[src/rtl/vga_timing_generator.sv]
// vga_timing_generator: pixel-tick divider, column/row sweep, registered enable/hsync/vsync/tick/line/frame strobes, vblank update-grant FSM
module vga_timing_generator #(
  parameter int CLOCK_DIVIDER = 2,
  parameter int H_VISIBLE     = 640,
  parameter int H_FRONT       = 16,
  parameter int H_SYNC        = 96,
  parameter int H_BACK        = 48,
  parameter int V_VISIBLE     = 480,
  parameter int V_FRONT       = 10,
  parameter int V_SYNC        = 2,
  parameter int V_BACK        = 33
) (
  input  logic        clock,
  input  logic        reset,
  input  logic        update_req,
  output logic [15:0] column,
  output logic [15:0] row,
  output logic        enable,
  output logic        hsync,
  output logic        vsync,
  output logic        pixel_tick,
  output logic        line_start,
  output logic        frame_start,
  output logic        update_grant
);
  localparam int DW = $clog2(CLOCK_DIVIDER);
  localparam logic [DW-1:0] DIV_LAST = DW'(CLOCK_DIVIDER - 1);
  localparam logic [15:0] H_LAST = 16'(H_VISIBLE + H_FRONT + H_SYNC + H_BACK - 1);
  localparam logic [15:0] V_LAST = 16'(V_VISIBLE + V_FRONT + V_SYNC + V_BACK - 1);
  localparam logic [15:0] H_VIS = 16'(H_VISIBLE);
  localparam logic [15:0] V_VIS = 16'(V_VISIBLE);
  localparam logic [15:0] HS_BEG = 16'(H_VISIBLE + H_FRONT);
  localparam logic [15:0] HS_END = 16'(H_VISIBLE + H_FRONT + H_SYNC);
  localparam logic [15:0] VS_BEG = 16'(V_VISIBLE + V_FRONT);
  localparam logic [15:0] VS_END = 16'(V_VISIBLE + V_FRONT + V_SYNC);
  typedef enum logic {IDLE, GRANTED} state_t;
  state_t state, state_n;
  logic [DW-1:0] div;
  logic adv, h_wrap, v_wrap;
  logic [15:0] column_n, row_n;
  always_comb begin
    adv = div == DIV_LAST;
    h_wrap = adv && column == H_LAST;
    v_wrap = h_wrap && row == V_LAST;
    column_n = !adv ? column : h_wrap ? 16'd0 : column + 16'd1;
    row_n = !h_wrap ? row : v_wrap ? 16'd0 : row + 16'd1;
    state_n = state == IDLE
      ? ((update_req && row_n >= V_VIS && row_n != V_LAST) ? GRANTED : IDLE)
      : ((!update_req || row_n == V_LAST) ? IDLE : GRANTED);
  end
  always_ff @(posedge clock) begin
    if (reset) begin
      div <= '0;
      column <= '0;
      row <= '0;
      enable <= 1'b0;
      hsync <= 1'b1;
      vsync <= 1'b1;
      pixel_tick <= 1'b0;
      line_start <= 1'b0;
      frame_start <= 1'b0;
      state <= IDLE;
      update_grant <= 1'b0;
    end else begin
      div <= adv ? '0 : div + 1'b1;
      column <= column_n;
      row <= row_n;
      enable <= column_n < H_VIS && row_n < V_VIS;
      hsync <= !(column_n >= HS_BEG && column_n < HS_END);
      vsync <= !(row_n >= VS_BEG && row_n < VS_END);
      pixel_tick <= adv;
      line_start <= h_wrap;
      frame_start <= v_wrap;
      state <= state_n;
      update_grant <= state_n == GRANTED;
    end
  end
endmodule

[config.mk]
export PLATFORM = ihp-sg13g2
export DESIGN_NAME = vga_timing_generator
export DESIGN_NICKNAME = d
export VERILOG_FILES = /design/src/rtl/vga_timing_generator.sv
export SDC_FILE = /design/constraint.sdc
export NUM_CORES = 1
export LEC_CHECK = 0
export BUFFER_PORTS_ARGS = -buffer_cell sg13g2_buf_2
export CAP_MARGIN = 20
export CORE_MARGIN = 25
export CORE_UTILIZATION = 40
export DETAILED_ROUTE_END_ITERATION = 16
export PLACE_DENSITY = 0.72
export SYNTH_ARGS = -nofsm -noshare
export SYNTH_HDL_FRONTEND = slang
export SYNTH_SLANG_ARGS = --single-unit
[constraint.sdc]
create_clock -name clock -period 4.35 [get_ports clock]
set_input_delay 0.435 -clock clock [delete_from_list [all_inputs] [get_ports clock]]
set_output_delay 0.435 -clock clock [all_outputs]
set_load 0.02 [all_outputs]
==> results by group, run 1 <==
Outcome
  • Status: finished clean

Clocking
  • H-tree depth: 3
  • Setup bufs post-CTS: 0
  • Post-CTS sizing: 0
  • CTS sink count: 40
  • Max clock buf depth: 2
  • Worst skew pair latency: around 0.23 ns
  • Clock-pin slew on the worst setup and hold paths: 0.04 ns
  • Num CTS Buffers: 9
  • Root Buffer Master: buf_4
  • CTS tree: done
  • Cts hold-fix bufs: 0

Global route
  • Largest net degree at the start of global routing: 9
  • Initial antenna violation count: 0
  • First-pass GRT wire length: approximately 12 mm
  • Vias in the first global route: between 1500 and 2000
  • Grt ovf: 0
  • Gr usage total: 4.862%

Floorplanning
  • Die W: about 150 um
  • Die span in y: 148.3 um
  • Core Region: between 9000 and 10000 um^2
  • Tap cells: 0
  • Initial Util: 41.95%
  • Die ar.: between 20000 and 25000 um^2
  • IO Pins: 42
  • Std-Cell Rows: 25

Timing
  • Slew @ Worst Pin: ~0.36 ns
  • Max-fanout violation count: 0
  • Final period utilization: between 30% and 40%
  • Setup violators final: 0
  • Final hold violations: 0
  • Layout Skew: between 0.005 and 0.006 ns
  • RSZ-0062 raised after global routing: false
  • Fin. max-slew vios: 0
  • Setup TNS: 0 ns
  • Rel. slew slack: 85.61%
  • Min Tclk post-route: 1.672 ns
  • Maximum clock rate: ~600 MHz

Place
  • Port bufs: a little over 40
  • Gp weighted congestion: between 0.4 and 0.5
  • DP Area: between 4000 and 5000 um^2
  • Detailed placer's ending HPWL: roughly 5.9 mm

Worst setup path
  • CP Max Fanout: 6
  • Setup CP Type: reg -> reg
  • R2r setup slk: about 2.7 ns
  • Number of cells on the worst reg-to-reg path: 6
  • Worst r2r dst: state
  • Critical Path RT: approximately 4.5 ns
  • Reg-to-Reg Start: column[0]
  • CP Launch Type: flip-flop
  • Crit path DAT: around 1.8 ns
  • Critical Path End Type: flip-flop
  • Worst setup path startpoint: column[0]

Synthesis
  • Seq cells post-synth: 40
  • Post-synthesis xor/xnor area fraction: 10.52%
  • Mean post-synth cell area: 17.09 um^2
  • Post-synthesis simple-gate area fraction: a little under a third
  • Post-synth top area share: 50.73%
  • Area contributors post-synth: dfrbpq_1 (51%), nor2_1 (6.4%), xnor2_1 (6.4%)
  • Mapped Area: around 3900 um^2
  • Post-synthesis mux area share: less than 1%
  • Netlist cell types: 32
  • Yosys warnings: 1
  • Sequential area share after synthesis: slightly above 50%
  • Main combinational cell family by area after synthesis: simple AND/OR/NAND/NOR gates
  • Area leader, netlist: dfrbpq_1
  • Synth Instances: around 230
  • Compound-Gate Fraction of Synth Area: a little under 5%

Power
  • PD cells: approximately 150 nW/um^2
  • Maximum VDD drop: between 1500 and 2000 uV
  • Lkg Pwr: ~290 nW

Routing
  • Antenna viol nets, final: 0
  • Via-to-Cell Ratio: about 5.7
  • Via Count: 1804
  • Initial DRC Count: between 100 and 150
  • Drt wl/cell: around 23 um
  • DRC viols: 0
  • Final WL: around 7.4 mm
  • TritonRoute pass-1 iters: 4

Flow run
  • Max-cap check violation count: 0

Hold path
  • WHS Path Cells: 2
  • Hold Crit Class: reg -> reg
  • Min-Delay Endpoint: state
  • Hold path startpoint: state

Finish
  • Layout cell share with drive strength beyond 1: approximately 18%
  • Layout overhead on the synthesized area: 20.53%
  • Most frequent cells in the layout: buf_2 (41), dfrbpq_1 (40), tiehi (40), nor2_1 (34), xnor2_1 (17)
  • Fin area: around 4700 um^2
  • Commonest non-fill, non-tap cell in the layout: buf_2
  • ANT cells: 0
  • Fin nets: about 320
[flip-flops by register name, summed over array words and instances (netlist names)]
name	cells
frame_start	1
row	16
vsync	1
state	1
line_start	1
hsync	1
column	16
pixel_tick	1
enable	1
adv	1
[critical path, cell delays in order (launching register included)]
cell and delay [ns]:
dfrbpq_1 0.24, nand4_1 0.34, nor2_2 0.21, nand3_1 0.18, a221oi_1 0.34, nor2b_1 0.17
a221oi_1 0.08
[routing by layer]
layer	vias up	GRT usage (%)	wire length, um
Metal1	967	-	-
Metal2	792	12.04	3834
Metal3	45	7.696	3347
Metal4	0	0.2315	228
Metal5	-	0	0
[Yosys cell counts]
| cell type | instances |
|---|---|
| dfrbpq_1 | 40 |
| nor2_1 | 34 |
| xnor2_1 | 17 |
| nand4_1 | 14 |
| nor3_1 | 11 |
| xor2_1 | 11 |
| nand2_1 | 10 |
| inv_1 | 9 |
| nand3_1 | 9 |
| nor2b_1 | 8 |
| a21oi_1 | 7 |
| and2_1 | 7 |
| nor4_1 | 6 |
| buf_1 | 5 |
| nand2b_1 | 5 |
| a22oi_1 | 4 |
| and3_1 | 4 |
| and4_1 | 4 |
| a221oi_1 | 3 |
| nor4_2 | 3 |
| o21ai_1 | 3 |
| nor3_2 | 2 |
| a21o_1 | 1 |
| and3_2 | 1 |
| buf_4 | 1 |
| mux2_1 | 1 |
| nor2_2 | 1 |
| or2_1 | 1 |
| or3_1 | 1 |
| or3_2 | 1 |
| or4_1 | 1 |
| tiehi | 1 |
[cells by family (layout without fill, tap and decap cells)]
logic type / after synthesis / count (layout)
simple gates: 123 / 123
flops: 40 / 40
xor+xnor: 28 / 28
compound gates: 18 / 18
buf+inv: 15 / 67
other cells: 1 / 40
mux: 1 / 1
[area by class of cell]
cell class,count,area (um^2)
Fill cell,568,4552
Timing Repair Buffer,49,430.0
Multi-Input combinational cell,170,1796
Tie cell,40,290.3
Sequential cell,40,1960
Inverter,9,48.99
Clock buffer,9,130.6
[where the power goes]
part / internal (mW) / total (mW) / switching (mW)
registers: 0.501 / 0.506 / 0.00446
logic: 0.00934 / 0.0260 / 0.0166
clock network: 0.0757 / 0.156 / 0.0802
[how the worst max path moves through the flow]
stage / slack (ns) / cells past startpoint / to
floorplan: 2.86 / 6 / hsync
global placement: 2.67 / 6 / state
detailed placement: 2.66 / 6 / state
CTS: 2.65 / 6 / state
global route: 2.46 / 6 / state
finish: 2.68 / 6 / state
[through the flow]
step	power (mW)	utilization (%)	instances	hold WS, ns	worst slack [ns]
floorplan	0.5282	-	265	0.3039	2.857
CTS	0.6929	50.56	317	0.3438	2.651
global route	0.7121	50.56	317	0.3507	2.464
finish	0.6879	50.56	317	0.3485	2.678
global placement	0.5377	49.14	308	0.3209	2.671
detailed placement	0.5375	49.14	308	0.3318	2.656
(Power assumes the default switching activity.)
==> run 2: changes to the inputs <==
--- a/config.mk
+++ b/config.mk
@@ -10,7 +10,7 @@
 export CORE_MARGIN = 25
 export CORE_UTILIZATION = 40
 export DETAILED_ROUTE_END_ITERATION = 16
-export PLACE_DENSITY = 0.72
+export PLACE_DENSITY = 0.75
 export SYNTH_ARGS = -nofsm -noshare
 export SYNTH_HDL_FRONTEND = slang
 export SYNTH_SLANG_ARGS = --single-unit
==> constraint.sdc (replaced) <==
create_clock -name clock -period 1.4 [get_ports clock]
set_input_delay 0.14 -clock clock [delete_from_list [all_inputs] [get_ports clock]]
set_output_delay 0.14 -clock clock [all_outputs]
set_load 0.02 [all_outputs]
==> run 2 against run 1 <==
  * Worst hold slack worse by 0.27 ns
  * Power rose to 3.2 times the previous value
  * Sequential share of layout area fell by 4.2 points
  * Critical path depth up 1
  * Final cell count up 20%
  * Clock skew fell by 0.0011 ns
  * Setup slack lost 2.7 ns
  * Sequential power grew to 3.1 times the previous value
  * Wire length is 11% higher
  * Highest routed layer is now Metal5
==> results by group, run 2 (same netlist as run 1, synthesis figures left out) <==
Flow run
  • Max-cap check violation count: 0 (unchanged)

Timing
  • Min Hold Slack: 0.07581 ns (-0.2727 ns)
  • Slew @ Worst Pin: 0.2239 ns (-0.1369 ns)
  • RSZ-0062 raised after global routing: true
  • Setup TNS: 0 ns (unchanged)
  • Setup violators final: 0 (unchanged)
  • Maximum clock rate: 716.6 MHz (+20%)
  • Fin. max-slew vios: 0 (unchanged)
  • Rel. slew slack: 91.07% (+5.5 points)
  • Min Tclk post-route: 1.395 ns (-0.2766 ns)
  • Layout Skew: 0.004451 ns (-0.001085 ns)
  • Final hold violations: 0 (unchanged)
  • Max-fanout violation count: 0 (unchanged)
  • Final period utilization: 99.67% (+61 points)

Finish
  • Layout cell share with drive strength beyond 1: 22.16% (+3.9 points)
  • Commonest non-fill, non-tap cell in the layout: buf_1
  • Regs by FF count: column x16, row x16
  • Non-filler cells in the finished layout: 379 (+20%)
  • Fin nets: 377 (+17%)
  • Filler cell count: 532 (-6.3%)
  • Layout Utilization: 56.43% (+5.9 points)
  • ANT cells: 0 (unchanged)
  • Layout overhead on the synthesized area: 34.52%
  • Most frequent cells in the layout: buf_1 (58), buf_2 (52), tiehi (40), nor2_1 (34), dfrbpq_1 (34)

Worst setup path
  • Reg-to-Reg Start: column[0]
  • CP Launch Type: flip-flop
  • Critical Path RT: 1.48 ns (-2.98 ns)
  • R2r setup slk: 0.005 ns (-2.67 ns)
  • Number of cells on the worst reg-to-reg path: 7 (+1)
  • CP Max Fanout: 4 (-2)
  • Crit path DAT: 1.48 ns (-0.30 ns)
  • Worst r2r dst: state
  • Critical Path End Type: flip-flop
  • Worst setup path startpoint: column[0]
  • Critical Path End: state
  • Setup CP Type: reg -> reg

Routing
  • Metal3 WL: 3.383 mm (+1.1%)
  • DRC viols: 0 (unchanged)
  • Initial DRC Count: 132 (+12%)
  • Antenna viol nets, final: 0 (unchanged)
  • TritonRoute pass-1 iters: 4 (unchanged)
  • Via Count: 2033 (+13%)
  • Drt wl/cell: 21.66 um (-7.3%)
  • Via-to-Cell Ratio: 5.364 (-5.7%)
  • Final WL: 8.211 mm (+11%)
  • Wl on Metal2: 4.502 mm (+17%)
  • DR WL Metal4: 314 um (+38%)

Clocking
  • H-tree depth: 3 (unchanged)
  • Max clock buf depth: 2 (unchanged)
  • Root Buffer Master: buf_4
  • Clock-pin slew on the worst setup and hold paths: 0.04 ns (about the same)
  • CTS sink count: 40 (unchanged)
  • Cts hold-fix bufs: 0 (unchanged)
  • Worst skew pair latency: 0.23 ns (about the same)
  • Num CTS Buffers: 9 (unchanged)
  • CTS tree: done

Hold path
  • Hold path startpoint: update_req
  • Hold Crit Class: in -> reg

Floorplanning
  • Die span in y: 148.3 um (unchanged)
  • Core Region: 9208 um^2 (unchanged)
  • Tap cells: 0 (unchanged)
  • Die W: 148.3 um (unchanged)
  • Die ar.: 21980 um^2 (unchanged)
  • Initial Util: 41.95% (unchanged)
  • IO Pins: 42 (unchanged)
  • Std-Cell Rows: 25 (unchanged)

Place
  • Gp weighted congestion: 0.5022 (+1.4%)
  • Port bufs: 41 (unchanged)
  • Detailed placer's ending HPWL: 6.379 mm (+7.4%)
  • Inst Count DP: 347 (+13%)

Global route
  • Largest net degree at the start of global routing: 9 (unchanged)
  • Initial antenna violation count: 0 (unchanged)
  • Gr usage total: 5.041% (+0.18 points)
  • First-pass GRT wire length: 12.36 mm (+5.5%)
  • Vias in the first global route: 1988 (+5.5%)
  • Grt ovf: 0 (unchanged)

Power
  • Sequential share of power: 70.7% (-2.8 points)
  • Overall power: 2.217 mW (+220%)
  • Clock network fraction of design power: 24.8% (+2.1 points)
  • Lkg Pwr: 269.1 nW (-8.5%)
  • Comb power frac: 4.5% (+0.7 points)
  • Int Power: 1.888 mW (+220%)
  • Sw frac: 14.83% (+0.098 points)
  • Net Sw Power: 328.8 uW (+220%)
  • Maximum VDD drop: 7296 uV (+290%)
  • PD cells: 426.7 nW/um^2 (+190%)

Outcome
  • Status: finished clean
[run 2: worst min path at each step]
| stage | endpoint | slack (ns) | cells after the start |
|---|---|---|---|
| 6_report | state | 0.08 | 3 |
| 5_1_grt | state | 0.08 | 3 |
| 4_1_cts | state | 0.07 | 3 |
| 3_5_place_dp | pixel_tick | 0.28 | 1 |
| 3_3_place_gp | pixel_tick | 0.28 | 1 |
| 2_1_floorplan | state | 0.23 | 2 |
[run 2: per-layer routing]
metal   vias to the layer above  part of all wire, %  GRT usage, %
Metal1                     1084                    -             -
Metal2                      893                   55         12.88
Metal3                       53                   41         7.857
Metal4                        3                  3.8             0
Metal5                        -                 0.12             0
[run 2: repair_timing]
action | in CTS | in global routing
endpoints found under the setup margin | 3 | 9
hold endpoints to repair | 0 | 0
setup buffers | 2 | 14
pin swaps | 1 | 22
gates resized for setup | 0 | 14
[run 2: critical path, stage by stage, from the launching register on]
cell      delay, ns
dfrbpq_2       0.20
and4_1         0.18
nand4_1        0.12
buf_2          0.13
nor4_2         0.11
xor2_1         0.20
a21oi_1        0.14
a221oi_1       0.18
[run 2: final cells by class]
| cell class | instances | area (um^2) | share of cell area (%) |
|---|---|---|---|
| Timing Repair Buffer | 104 | 856.4 | 16.48 |
| Inverter | 9 | 50.80 | 0.9777 |
| Multi-Input combinational cell | 170 | 1847 | 35.54 |
| Sequential cell | 40 | 1970 | 37.92 |
| Tie cell | 40 | 290.3 | 5.587 |
| Clock buffer | 16 | 181.4 | 3.492 |
[run 2: per-stage QoR]
stage | instance area [um^2] | worst slack (ns)
2_1_floorplan | 4166 | 0.004033
3_3_place_gp | 4832 | 0.03678
3_5_place_dp | 4832 | -0.02226
4_1_cts | 5030 | 0.0009751
5_1_grt | 5196 | -0.09037
6_report | 5196 | 0.004574
[run 2: power groups by stage]
stage / clock, mW / combinational [mW] / sequential [mW]
final: 0.550 / 0.100 / 1.57
after global routing: 0.621 / 0.113 / 1.57
after CTS: 0.573 / 0.0922 / 1.57
after detailed placement: 0 / 0.0923 / 1.59
after global placement: 0 / 0.0915 / 1.59
after floorplan: 0 / 0.0456 / 1.60
